--- config.mk ---
export PLATFORM = ihp-sg13g2
export DESIGN_NAME = oculink_link_seq
export DESIGN_NICKNAME = d
export VERILOG_FILES = /design/src/rtl/oculink_link_seq.sv
export SDC_FILE = /design/constraint.sdc
export NUM_CORES = 1
export LEC_CHECK = 0
export ABC_CLOCK_PERIOD_IN_PS = 3700
export BUFFER_PORTS_ARGS = -buffer_cell sg13g2_buf_2
export CAP_MARGIN = 10
export CORE_MARGIN = 17
export CORE_UTILIZATION = 65
export CTS_BUF_LIST = sg13g2_buf_2
export DETAILED_ROUTE_END_ITERATION = 10
export HOLD_SLACK_MARGIN = 0.06
export PLACE_DENSITY_LB_ADDON = 0.05
export SLEW_MARGIN = 10
export SYNTH_ARGS = -nofsm -noshare
export SYNTH_HDL_FRONTEND = slang
export SYNTH_SLANG_ARGS = --single-unit
export TNS_END_PERCENT = 30
--- constraint.sdc ---
create_clock -name user_clk -period 3.7 [get_ports user_clk]
set_input_delay 0.185 -clock user_clk [delete_from_list [all_inputs] [get_ports user_clk]]
set_output_delay 0.185 -clock user_clk [all_outputs]
set_load 0.02 [all_outputs]
--- src/rtl/oculink_link_seq.sv ---
// OCuLink link sequencer: debounces cable presence, drives PERST#, waits for
// the PCIe link, launches the configurator and retries failed attempts up to
// MAX_RETRIES before parking in FAIL. All outputs are registered.
module oculink_link_seq #(
    parameter int unsigned DEBOUNCE_CYCLES     = 1024,
    parameter int unsigned PERST_CYCLES        = 25000000,
    parameter int unsigned LINK_TIMEOUT_CYCLES = 50000000,
    parameter int unsigned CFG_TIMEOUT_CYCLES  = 10000000,
    parameter int unsigned MAX_RETRIES         = 3
) (
    input  logic       user_clk,
    input  logic       sys_rst_n_c,
    input  logic       cprsnt,
    input  logic       user_lnk_up,
    input  logic       finished_config,
    input  logic       failed_config,
    input  logic       restart,
    output logic       perst_n,
    output logic       start_config,
    output logic       seq_ready,
    output logic       seq_failed,
    output logic [3:0] retry_cnt,
    output logic [2:0] seq_state
);

    typedef enum logic [2:0] {
        ST_ABSENT    = 3'd0,
        ST_PERST     = 3'd1,
        ST_WAIT_LINK = 3'd2,
        ST_CONFIG    = 3'd3,
        ST_READY     = 3'd4,
        ST_FAIL      = 3'd5
    } state_t;

    // Timer/debounce values at which the current cycle is the last one allowed.
    localparam logic [31:0] DEB_LAST   = 32'(DEBOUNCE_CYCLES - 1);
    localparam logic [31:0] PERST_LAST = 32'(PERST_CYCLES - 1);
    localparam logic [31:0] LINK_LAST  = 32'(LINK_TIMEOUT_CYCLES - 1);
    localparam logic [31:0] CFG_LAST   = 32'(CFG_TIMEOUT_CYCLES - 1);
    localparam logic [3:0]  MAX_R      = 4'(MAX_RETRIES);

    logic        cprsnt_s1_q, cprsnt_s2_q;
    state_t      state_q, state_d;
    logic [31:0] timer_q, timer_d;
    logic [31:0] deb_q, deb_d;
    logic [3:0]  retry_q, retry_d;
    logic [4:0]  retry_inc;
    logic        fail_evt;
    logic        restart_evt;
    logic        perst_n_q, start_config_q, seq_ready_q, seq_failed_q;

    assign retry_inc = {1'b0, retry_q} + 5'd1;

    // Next-state decision with priority removal > restart > failure > progress.
    always_comb begin
        state_d     = state_q;
        retry_d     = retry_q;
        deb_d       = '0;
        fail_evt    = 1'b0;
        restart_evt = 1'b0;
        if (state_q != ST_ABSENT && cprsnt_s2_q) begin
            state_d = ST_ABSENT;
            retry_d = '0;
        end else if (state_q != ST_ABSENT && restart) begin
            state_d     = ST_PERST;
            retry_d     = '0;
            restart_evt = 1'b1;
        end else begin
            unique case (state_q)
                ST_ABSENT: begin
                    if (!cprsnt_s2_q) begin
                        if (deb_q == DEB_LAST) state_d = ST_PERST;
                        else                   deb_d   = deb_q + 32'd1;
                    end
                end
                ST_PERST: begin
                    if (timer_q == PERST_LAST) state_d = ST_WAIT_LINK;
                end
                ST_WAIT_LINK: begin
                    if (timer_q == LINK_LAST) fail_evt = 1'b1;
                    else if (user_lnk_up)     state_d  = ST_CONFIG;
                end
                ST_CONFIG: begin
                    // A simultaneous finished/failed report counts as a failure.
                    if (failed_config || !user_lnk_up || timer_q == CFG_LAST) fail_evt = 1'b1;
                    else if (finished_config) state_d = ST_READY;
                end
                ST_READY: begin
                    if (!user_lnk_up) fail_evt = 1'b1;
                end
                ST_FAIL: begin
                    state_d = ST_FAIL;
                end
                default: state_d = ST_ABSENT;
            endcase
            if (fail_evt) begin
                if (retry_inc < {1'b0, MAX_R}) begin
                    retry_d = retry_inc[3:0];
                    state_d = ST_PERST;
                end else begin
                    retry_d = MAX_R;
                    state_d = ST_FAIL;
                end
            end
        end
        // A restart inside PERST re-enters the same state, so it clears the timer too.
        timer_d = (state_d != state_q || restart_evt) ? '0 : timer_q + 32'd1;
    end

    // State, counters, synchronizer and registered outputs derived from the next state.
    always_ff @(posedge user_clk or negedge sys_rst_n_c) begin
        if (!sys_rst_n_c) begin
            cprsnt_s1_q    <= 1'b1;
            cprsnt_s2_q    <= 1'b1;
            state_q        <= ST_ABSENT;
            timer_q        <= '0;
            deb_q          <= '0;
            retry_q        <= '0;
            perst_n_q      <= 1'b0;
            start_config_q <= 1'b0;
            seq_ready_q    <= 1'b0;
            seq_failed_q   <= 1'b0;
        end else begin
            cprsnt_s1_q    <= cprsnt;
            cprsnt_s2_q    <= cprsnt_s1_q;
            state_q        <= state_d;
            timer_q        <= timer_d;
            deb_q          <= deb_d;
            retry_q        <= retry_d;
            perst_n_q      <= (state_d == ST_WAIT_LINK) || (state_d == ST_CONFIG) ||
                              (state_d == ST_READY);
            start_config_q <= (state_d == ST_CONFIG) && (state_q != ST_CONFIG);
            seq_ready_q    <= (state_d == ST_READY);
            seq_failed_q   <= (state_d == ST_FAIL);
        end
    end

    assign perst_n      = perst_n_q;
    assign start_config = start_config_q;
    assign seq_ready    = seq_ready_q;
    assign seq_failed   = seq_failed_q;
    assign retry_cnt    = retry_q;
    assign seq_state    = state_q;

endmodule

==> results by group, run 1 <==
Run status
  – Status: finished, violations left
  – Failing checks: fanout limit

Placed design
  – Port Buf Inserts: 15
  – Dpl hpwl: 9190 um
  – Dpl cell area: 0.00777 sq mm
  – Final GP Congestion: 0.468

Synthesis
  – Sequential fraction of the synthesis area: 0.471
  – Synth top area cells: dfrbpq_1, nor4_2, xnor2_1, xor2_1, nor2_1
  – Syn Area/Cell: 17.7 sq um
  – Cell variety after synth: 34
  – Top FF cell, synth: dfrbpq_1
  – Synth area leader: dfrbpq_1
  – Yosys reg bits: 75
  – Synthesized instance count: 440
  – Yosys warnings: 1
  – Post-Syn Area: 0.00781 sq mm
  – Synth top area share: 0.471

STA
  – Max-fanout violation count: 1
  – Clock Skew: 0.0220 ns
  – Actual slew at the worst max-slew pin: 0.490 ns
  – Slew HR: 0.804
  – Period minus WS final: 2.45 ns
  – Final slew viol count: 0
  – Final Cycle Share: 0.662
  – Final hold vios: 0
  – Setup TNS: 0 ns
  – # setup viols final: 0
  – Fmax: 0.409 GHz
  – RSZ-0062 raised after global routing: no

Clocking
  – Inserted Clock Buffers: 17
  – Max Buffers Root-to-Sink: 2
  – CTS Sinks: 75
  – Cts repair resizes: 0
  – Clock root buffer: buf_2
  – CTS H-tree lvls: 4
  – CTS tree: built
  – CTS clk-pin slew, worst paths: 0.06 ns
  – Skew-Pair Late Insertion Delay: 0.35 ns

Worst setup path
  – Worst EP required: 3.91 ns
  – CP arrival: 2.65 ns
  – Slowest cell on crit path: xnor2_1
  – Critical Setup Path Class: flop to flop
  – Setup crit end kind: flop
  – CP startpoint: seq_state[2]$_DFF_PN0_
  – Startpoint Class: flop
  – CP max FO: 8
  – Max stage delay on crit path: 0.44 ns
  – Worst-path cell chain: nand3b_1, nor4_1, a22oi_1, o21ai_1, a22oi_1, xnor2_1, buf_1, buf_1, nor4_2
  – Reg-to-reg critical path startpoint: seq_state[2]$_DFF_PN0_

Layout
  – Share of layout cells above drive strength 1: 0.157
  – Cell area after layout: 0.00799 sq mm
  – Commonest non-fill, non-tap cell in the layout: dfrbpq_1
  – Most frequent cells in the layout: dfrbpq_1, nor2_1, nor4_2, buf_2, xnor2_1
  – Number of diodes: 0
  – Nets: 482
  – Area delta synth->final: 2.28%

Global routing
  – Vias in the first global route: 3348
  – First-pass GRT wire length: 20100 um
  – Total gr overflow: 0
  – Largest net degree at the start of global routing: 17
  – GRT Total Usage: 0.0865
  – Initial antenna violation count: 0

Routing
  – Drt first pass iters: 4
  – Number of routed nets with antenna violations: 0
  – Metal2 wire length: 6150 um
  – DR top layer: Metal4
  – Remaining routing DRC violations: 0
  – Detail Route Metal3 WL: 5740 um
  – Metal4 WL: 204 um
  – First DRT Iteration DRCs: 207
  – Via count: 3123
  – WL per Instance: 25.3 um
  – Via density: 6.53
  – Post-Route WL: 12100 um

Die
  – Die X-Extent: 144 um
  – Top Ports: 18
  – Initial Utilization: 0.677
  – # Taps: 0
  – DIE AREA: 0.0206 sq mm
  – Site Rows: 28
  – Die Ht: 144 um
  – Core area: 0.0115 sq mm

Power and ir drop
  – PD cells: 174 mW/mm^2
  – Max VDD drop: 1.78 mV
  – Pleak: 255 nW

Min path
  – Hold Path Class: flop to flop
  – Min-delay src: cprsnt_s1_q$_DFF_PN1_

Run
  – Max Cap Viol: 0
flip-flops by register name, summed over array words and instances (netlist names):
register,count
seq_failed,1
perst_n,1
cprsnt_s2_q,1
cprsnt_s1_q,1
deb_q,32
seq_ready,1
retry_cnt,2
timer_q,32
seq_state,3
start_config,1
power by group:
group / switching [W] / internal [W] / total (W)
clock network: 0.000180 / 0.0000935 / 0.000273
logic: 0.0000174 / 0.00000813 / 0.0000256
registers: 0.00000225 / 0.00109 / 0.00109
total: 0.000199 / 0.00119 / 0.00139
stage by stage:
step	cells	total power [W]	setup slack, ns	hold slack, ns	utilization
2_1_floorplan	441	0.00112	1.94	0.184	-
3_3_place_gp	454	0.00113	1.46	0.186	0.674
3_5_place_dp	454	0.00113	1.33	0.184	0.674
4_1_cts	478	0.00139	1.30	0.201	0.692
5_1_grt	478	0.00143	1.07	0.189	0.692
6_report	478	0.00139	1.25	0.201	0.692
worst paths after layout:
kind | end | slack, ns | depth (start not counted)
hold / removal | cprsnt_s2_q$_DFF_PN1_ | 0.20 | 0
max in group asynchronous | timer_q[13]$_DFF_PN0_ | 2.31 | 6
hold reg to reg | cprsnt_s2_q$_DFF_PN1_ | 0.20 | 0
setup reg to reg | timer_q[14]$_DFF_PN0_ | 1.25 | 9
setup / recovery | timer_q[14]$_DFF_PN0_ | 1.25 | 9
min in group asynchronous | deb_q[27]$_DFF_PN0_ | 0.41 | 2
layer usage:
layer   vias to the layer above  global-route usage
Metal4                        0                   0
Metal2                     1437               0.210
Metal1                     1638                   -
Metal5                        -                   0
Metal3                       48               0.143
synthesized netlist by cell type (6+ instances only):
cell / number
nand4_1: 21
buf_4: 11
nand3_1: 18
xnor2_1: 32
buf_1: 15
nor3_1: 11
inv_1: 21
xor2_1: 30
and4_1: 6
nand2b_1: 8
and2_1: 11
nor2b_1: 9
nor4_2: 33
o21ai_1: 7
dfrbpq_1: 75
nor4_1: 14
nor2_1: 50
a21oi_1: 7
nand2_1: 29
what timing repair did:
action                                 4_1_cts  5_1_grt
setup endpoints to repair                    0        0
endpoints found under the hold margin        4        0
hold buffers                                 2        0
setup buffers                                0        0
worst max-delay path: cells and delay by family (launching register included):
kind | cells | cell delay, ns
buffers and inverters | 2 | 0.51
AO/OA/AOI/OAI | 3 | 0.60
AND/OR/NAND/NOR | 3 | 0.52
XOR/XNOR | 1 | 0.44
flip-flops | 1 | 0.26
cells by family (layout without fill, tap and decap cells):
logic type             count (synthesis)  in the layout  share of synthesized area
AND/OR/NAND/NOR                      228            228                      0.321
other                                  1              2                   0.000930
AO/OA/AOI/OAI                         19             19                     0.0242
buffers and inverters                 55             92                     0.0676
XOR/XNOR                              62             62                      0.115
flip-flops                            75             75                      0.471
cell type report:
| type | count | area, sq um |
|---|---|---|
| clock buffer | 17 | 154 |
| tie | 2 | 14.5 |
| multi-input combinational | 309 | 3600 |
| clock inverter | 5 | 27.2 |
| sequential | 75 | 3670 |
| fill | 553 | 3550 |
| timing repair buffer | 49 | 403 |
| inverter | 21 | 114 |
Note: power is estimated with default switching activity, not from simulation.
==> run 2: changes to the inputs <==
ABC_AREA = 1   (was unset)
ABC_CLOCK_PERIOD_IN_PS = 2200   (was 3700)
CORE_UTILIZATION = 55   (was 65)
clock period = 2.2 ns   (was 3.7 ns; I/O delays follow)
==> run 2 against run 1 <==
  * The run still ends with fanout limit unresolved
  * Clock skew is 0.0054 ns lower
  * Area after synthesis shrank 14%
  * Critical path type unchanged
  * Register-to-register slack worse by 1.2 ns
  * Count of clock-buffer cells in the layout stayed put
  * Sequential power up 66%
  * Sequential share of layout area rose by 1.3 points
==> results by group, run 2 <==
Run status
  – Status: finished, violations left (unchanged)
  – Failing checks: fanout limit (unchanged)

Layout
  – Share of layout cells above drive strength 1: 0.188 (was 0.157)
  – Area delta synth->final: 16.5% (was 2.28%)
  – Most frequent cells in the layout: dfrbpq_1, inv_1, nor2_1 (was dfrbpq_1, nor2_1, nor4_2, buf_2, xnor2_1)
  – Number of diodes: 0 (unchanged)
  – Final Util: 0.672 (was 0.692)
  – Cell area after layout: 0.00778 sq mm (was 0.00799 sq mm)
  – Nets: 553 (was 482)
  – Finished Layout Cells: 549 (was 478)
  – Commonest non-fill, non-tap cell in the layout: dfrbpq_1 (unchanged)

Synthesis
  – Cell variety after synth: 23 (was 34)
  – Syn Area/Cell: 15.0 sq um (was 17.7 sq um)
  – Commonest cells in the netlist: dfrbpq_1, nor2_1, inv_1, nor3_1, nand2_1 (was dfrbpq_1, nor2_1, nor4_2, xnor2_1, xor2_1)
  – Sequential fraction of the synthesis area: 0.550 (was 0.471)
  – Yosys reg bits: 75 (unchanged)
  – Synthesized instance count: 445 (was 440)
  – Synth area leader: dfrbpq_1 (unchanged)
  – Top FF cell, synth: dfrbpq_1 (unchanged)
  – Yosys warnings: 1 (unchanged)
  – Synth top area share: 0.550 (was 0.471)
  – Post-Syn Area: 0.00668 sq mm (was 0.00781 sq mm)
  – Most frequent cell after synthesis: dfrbpq_1 (unchanged)
  – Synth top area cells: dfrbpq_1, nor3_1, nor2_1, nand2_1, inv_1 (was dfrbpq_1, nor4_2, xnor2_1, xor2_1, nor2_1)

STA
  – Clock Skew: 0.0166 ns (was 0.0220 ns)
  – Setup TNS: 0 ns (unchanged)
  – Final slew viol count: 0 (unchanged)
  – Max-fanout violation count: 1 (unchanged)
  – Slew HR: 0.894 (was 0.804)
  – Final hold vios: 0 (unchanged)
  – # setup viols final: 0 (unchanged)
  – RSZ-0062 raised after global routing: yes (was no)
  – Final Cycle Share: 0.982 (was 0.662)
  – Fmax: 0.463 GHz (was 0.409 GHz)
  – Actual slew at the worst max-slew pin: 0.266 ns (was 0.490 ns)
  – Period minus WS final: 2.16 ns (was 2.45 ns)

Die
  – Die X-Extent: 144 um (about the same)
  – DIE AREA: 0.0208 sq mm (was 0.0206 sq mm)
  – Core area: 0.0116 sq mm (was 0.0115 sq mm)
  – # Taps: 0 (unchanged)
  – Site Rows: 28 (unchanged)
  – Initial Utilization: 0.577 (was 0.677)
  – Top Ports: 18 (unchanged)
  – Die Ht: 144 um (about the same)

Run
  – Max Cap Viol: 0 (unchanged)

Routing
  – Via density: 5.81 (was 6.53)
  – Post-Route WL: 11100 um (was 12100 um)
  – Number of routed nets with antenna violations: 0 (unchanged)
  – Remaining routing DRC violations: 0 (unchanged)
  – Via count: 3189 (was 3123)
  – WL per Instance: 20.2 um (was 25.3 um)
  – First DRT Iteration DRCs: 203 (was 207)
  – Drt first pass iters: 4 (unchanged)

Worst setup path
  – Startpoint Class: flop (unchanged)
  – CP max FO: 4 (was 8)
  – Worst EP required: 2.41 ns (was 3.91 ns)
  – Critical Setup Path Class: flop to flop (unchanged)
  – R2r setup slk: 0.04 ns (was 1.25 ns)
  – CP Capture Point: deb_q[31]$_DFF_PN0_ (was timer_q[14]$_DFF_PN0_)
  – Reg-to-reg critical path startpoint: deb_q[0]$_DFF_PN0_ (was seq_state[2]$_DFF_PN0_)
  – Setup crit end kind: flop (unchanged)
  – R2R depth: 16 (was 9)
  – Critical register-to-register path endpoint: deb_q[31]$_DFF_PN0_ (was timer_q[14]$_DFF_PN0_)
  – CP startpoint: deb_q[0]$_DFF_PN0_ (was seq_state[2]$_DFF_PN0_)
  – CP arrival: 2.38 ns (was 2.65 ns)

Global routing
  – Largest net degree at the start of global routing: 17 (unchanged)
  – Initial antenna violation count: 0 (unchanged)
  – Metal3 Track Usage GR: 0.118 (was 0.143)
  – GRT Total Usage: 0.0713 (was 0.0865)
  – GRT Metal2 Usage: 0.174 (was 0.210)
  – GR Util Metal4: 0 (unchanged)
  – First-pass GRT wire length: 17600 um (was 20100 um)
  – Layer carrying the most global-route usage: Metal2 (unchanged)
  – Vias in the first global route: 3069 (was 3348)
  – Total gr overflow: 0 (unchanged)

Placed design
  – Final GP Congestion: 0.505 (was 0.468)
  – Dpl cell area: 0.00713 sq mm (was 0.00777 sq mm)
  – Placed cell count: 500 (was 454)
  – Port Buf Inserts: 15 (unchanged)
  – Dpl hpwl: 7910 um (was 9190 um)

Min path
  – Hold Path Class: primary input to flop (was flop to flop)

Clocking
  – CTS tree: built (unchanged)
  – Clock root buffer: buf_2 (unchanged)
  – CTS H-tree lvls: 4 (unchanged)
  – Inserted Clock Buffers: 17 (unchanged)
  – Max Buffers Root-to-Sink: 2 (unchanged)
  – CTS Sinks: 75 (unchanged)
  – CTS clk-pin slew, worst paths: 0.06 ns (about the same)
  – Skew-Pair Late Insertion Delay: 0.34 ns (was 0.35 ns)

Power and ir drop
  – Max VDD drop: 3.29 mV (was 1.78 mV)
  – Pleak: 273 nW (was 255 nW)
  – PD cells: 296 mW/mm^2 (was 174 mW/mm^2)
  – Power after layout: 0.00230 W (was 0.00139 W)
## run 2: logic make-up after synthesis
family                 after synthesis  share of synthesized area
AND/OR/NAND/NOR                    264                      0.341
buffers and inverters               78                     0.0655
flip-flops                          75                      0.550
AO/OA/AOI/OAI                       21                     0.0293
XOR/XNOR                             6                     0.0130
other                                1                    0.00109
## run 2: layout make-up
cell class                 instances  area (sq um)
inverter                          71           401
tie                                2          14.5
clock buffer                      17           154
sequential                        75          3680
fill                             584          3800
multi-input combinational        291          2770
timing repair buffer              88           737
clock inverter                     5          27.2
## run 2: critical path, stage by stage (launching register included)
cell and delay, ns:
dfrbpq_2 0.21, nand3_1 0.12, nor3_2 0.12, nand4_1 0.12, buf_2 0.11, nor3_2 0.09, nand4_1 0.17, nor3_2 0.14
nand4_1 0.12, buf_2 0.12, nor3_2 0.09, nand4_1 0.10, buf_2 0.11, nor3_2 0.14, nand3_1 0.14, nand2_1 0.06
nor2b_1 0.09
## run 2: where the power goes
part | switching (W) | internal [W] | total, W
Sequential | 0.00000213 | 0.00181 | 0.00181
Combinational | 0.0000299 | 0.0000128 | 0.0000427
Clock | 0.000294 | 0.000157 | 0.000451
## run 2: repair_timing
item,4_1_cts,5_1_grt
setup buffers,1,24
pin swaps,1,32
setup endpoints to repair,18,42
hold buffers,2,0
resized for setup,3,52
endpoints found under the hold margin,3,0
## run 2: routing by layer
metal,up-vias,routed length [um]
Metal1,1702,-
Metal2,1411,5800
Metal3,74,4940
Metal4,2,373
Metal5,-,3
## run 2: stage by stage
step / worst slack [ns] / hold slack [ns]
global placement: 0.0116 / 0.209
floorplan: 0.0726 / 0.161
CTS: -0.0171 / 0.156
finish: 0.0394 / 0.179
detailed placement: -0.0290 / 0.208
global route: -0.158 / 0.143
## run 2: worst min path at each step
| stage | end | from | cells past startpoint |
|---|---|---|---|
| finish | seq_state[2]$_DFF_PN0_ | finished_config | 6 |
| global route | seq_state[2]$_DFF_PN0_ | finished_config | 6 |
| CTS | seq_state[2]$_DFF_PN0_ | finished_config | 6 |
| detailed placement | cprsnt_s2_q$_DFF_PN1_ | cprsnt_s1_q$_DFF_PN1_ | 0 |
| global placement | cprsnt_s2_q$_DFF_PN1_ | cprsnt_s1_q$_DFF_PN1_ | 0 |
| floorplan | cprsnt_s1_q$_DFF_PN1_ | cprsnt | 1 |
==> run 3: changes to the inputs <==
PLACE_DENSITY_LB_ADDON = 0.15   (was 0.05)
==> run 3 against run 2 <==
  * The flow still finishes with violations (fanout limit)
  * Cell area rose by 0.75%
  * Die area unchanged
  * Clock power about the same
  * Register-to-register slack about the same
  * Highest routed layer is now Metal4
==> results by group, run 3 (synthesis gave the netlist of run 2 again) <==
Global routing
  – Largest net degree at the start of global routing: 17 (unchanged)
  – First-pass GRT wire length: 17500 um (was 17600 um)
  – Total gr overflow: 0 (unchanged)
  – Vias in the first global route: 3105 (was 3069)
  – GRT Total Usage: 0.0704 (was 0.0713)
  – Initial antenna violation count: 0 (unchanged)

Power and ir drop
  – Max VDD drop: 3.93 mV (was 3.29 mV)
  – Pleak: 272 nW (was 273 nW)
  – Power after layout: 0.00230 W (about the same)
  – PD cells: 294 mW/mm^2 (was 296 mW/mm^2)

Routing
  – Number of routed nets with antenna violations: 0 (unchanged)
  – WL per Instance: 20.2 um (about the same)
  – Remaining routing DRC violations: 0 (unchanged)
  – Drt first pass iters: 4 (unchanged)
  – First DRT Iteration DRCs: 212 (was 203)
  – Via density: 5.85 (was 5.81)
  – Via count: 3205 (was 3189)
  – Post-Route WL: 11100 um (about the same)

STA
  – Clock Skew: 0.0140 ns (was 0.0166 ns)
  – Period minus WS final: 2.16 ns (about the same)
  – Max-fanout violation count: 1 (unchanged)
  – # setup viols final: 0 (unchanged)
  – Actual slew at the worst max-slew pin: 0.260 ns (was 0.266 ns)
  – Slew HR: 0.897 (was 0.894)
  – Final hold vios: 0 (unchanged)
  – Final slew viol count: 0 (unchanged)
  – WHS: 0.187 ns (was 0.179 ns)
  – Setup slack after layout: 0.0423 ns (was 0.0394 ns)
  – Fmax: 0.463 GHz (about the same)
  – RSZ-0062 raised after global routing: yes (unchanged)
  – Final Cycle Share: 0.981 (was 0.982)

Min path
  – Worst hold endpoint: seq_state[2]$_DFF_PN0_ (unchanged)
  – Min-delay src: finished_config (unchanged)
  – Hold path cells: 6 (unchanged)
  – Hold Path Class: primary input to flop (unchanged)

Clocking
  – Inserted Clock Buffers: 17 (unchanged)
  – CTS Sinks: 75 (unchanged)
  – Skew-Pair Late Insertion Delay: 0.33 ns (was 0.34 ns)
  – CTS H-tree lvls: 4 (unchanged)
  – Clock root buffer: buf_2 (unchanged)
  – Max Buffers Root-to-Sink: 2 (unchanged)
  – CTS tree: built (unchanged)
  – CTS clk-pin slew, worst paths: 0.06 ns (about the same)

Die
  – Top Ports: 18 (unchanged)
  – # Taps: 0 (unchanged)
  – DIE AREA: 0.0208 sq mm (unchanged)
  – Site Rows: 28 (unchanged)
  – Die Ht: 144 um (unchanged)
  – Core area: 0.0116 sq mm (unchanged)
  – Initial Utilization: 0.577 (unchanged)
  – Die X-Extent: 144 um (unchanged)

Worst setup path
  – Worst-path cell chain: nand2_2, nor2b_2, nand2_2, nor2b_2, nand2_2, nor2_2, buf_2, nand2_2, nor3_2, nand3_1, nor3_2, nand3_1, nor2_2, nand2_2, nor2_2, nand2_2, nor2_2, nand2_2, nor2_2, nor2_2, nor3_2 (was nand3_1, nor3_2, nand4_1, buf_2, nor3_2, nand4_1, nor3_2, nand4_1, buf_2, nor3_2, nand4_1, buf_2, nor3_2, nand3_1, nand2_1, nor2b_1)
  – Critical register-to-register path endpoint: timer_q[26]$_DFF_PN0_ (was deb_q[31]$_DFF_PN0_)
  – Critical Setup Path Class: flop to flop (unchanged)
  – Max stage delay on crit path: 0.20 ns (was 0.21 ns)
  – CP max FO: 3 (was 4)
  – Reg-to-reg critical path startpoint: timer_q[1]$_DFF_PN0_ (was deb_q[0]$_DFF_PN0_)
  – Crit path top cell by count: nand2_2 (was nor3_2)
  – R2r setup slk: 0.04 ns (about the same)
  – Worst EP required: 2.40 ns (was 2.41 ns)
  – Startpoint Class: flop (unchanged)
  – Slowest cell on crit path: dfrbpq_2 (unchanged)
  – Setup crit end kind: flop (unchanged)
  – CP arrival: 2.36 ns (was 2.38 ns)
  – R2R depth: 21 (was 16)

Placed design
  – Dpl ws: -0.104 ns (was -0.0290 ns)
  – Final GP Congestion: 0.486 (was 0.505)
  – Port Buf Inserts: 15 (unchanged)
  – Dpl hpwl: 7830 um (was 7910 um)

Layout
  – Nets: 552 (was 553)
  – Filler cell count: 563 (was 584)
  – Share of layout cells above drive strength 1: 0.188 (about the same)
  – Commonest non-fill, non-tap cell in the layout: inv_1 (was dfrbpq_1)
  – Most frequent cells in the layout: inv_1, dfrbpq_1, nor2_1 (was dfrbpq_1, inv_1, nor2_1)
  – Number of diodes: 0 (unchanged)
  – Area delta synth->final: 17.4% (was 16.5%)

Run status
  – Status: finished, violations left (unchanged)
  – Failing checks: fanout limit (unchanged)

Run
  – Max Cap Viol: 0 (unchanged)
==> run 3: changes by cell type in the layout (fill, tap and decap cells not counted), sizes merged <==
| cell | before | now |
|---|---|---|
| buf | 103 | 102 |
==> run 3: worst max-delay path by stage <==
| stage | startpoint | end | slack, ns | cells after the start |
|---|---|---|---|---|
| 2_1_floorplan | deb_q[0]$_DFF_PN0_ | deb_q[28]$_DFF_PN0_ | 0.07 | 12 |
| 3_5_place_dp | timer_q[0]$_DFF_PN0_ | timer_q[24]$_DFF_PN0_ | -0.10 | 21 |
| 4_1_cts | deb_q[0]$_DFF_PN0_ | deb_q[28]$_DFF_PN0_ | -0.04 | 12 |
| 6_report | timer_q[1]$_DFF_PN0_ | timer_q[26]$_DFF_PN0_ | 0.04 | 21 |
| 5_1_grt | timer_q[0]$_DFF_PN0_ | timer_q[25]$_DFF_PN0_ | -0.19 | 21 |
| 3_3_place_gp | timer_q[0]$_DFF_PN0_ | timer_q[24]$_DFF_PN0_ | 0.03 | 21 |
==> run 3: area by class of cell <==
type	instances	area [sq um]	share of cell area
clock buffers	17	154	0.0197
tie cells	2	14.5	0.00185
clock inverters	5	27.2	0.00347
flip-flops and latches	75	3680	0.470
multi-input cells	291	2800	0.357
repair buffers	87	762	0.0972
inverters	71	401	0.0512
==> run 3: critical path, delay by kind of cell, from the launching register on <==
kind                   cells  cell delay, ns
buffers and inverters      1            0.10
flip-flops                 1            0.20
AND/OR/NAND/NOR           20            1.73
==> run 3: per-layer routing <==
layer / vias up / GRT usage / wire length (um)
Metal1: 1703 / - / -
Metal2: 1427 / 0.175 / 5870
Metal3: 75 / 0.114 / 4760
Metal4: 0 / 0.000657 / 455
Metal5: - / 0 / 0
==> run 3: through the flow <==
| step | cells | cell area (sq um) | util | setup TNS, ns |
|---|---|---|---|---|
| 2_1_floorplan | 446 | 6690 | - | 0 |
| 3_3_place_gp | 496 | 7080 | 0.611 | 0 |
| 3_5_place_dp | 496 | 7080 | 0.611 | -1.33 |
| 4_1_cts | 520 | 7310 | 0.631 | -0.0725 |
| 5_1_grt | 548 | 7840 | 0.677 | -3.03 |
| 6_report | 548 | 7840 | 0.677 | 0 |
==> run 3: what timing repair did <==
item                                    CTS  global route
hold buffers                              2             0
endpoints found under the setup margin   32            41
hold endpoints to repair                  5             0
gates resized for setup                   5            61
setup buffers                             0            28
pin swaps                                 0            25
==> run 3: power by group <==
group          switching (W)  total [W]  internal (W)
clock network       0.000296   0.000453      0.000157
registers         0.00000200    0.00181       0.00180
logic              0.0000304  0.0000433     0.0000129
total               0.000328    0.00230       0.00197
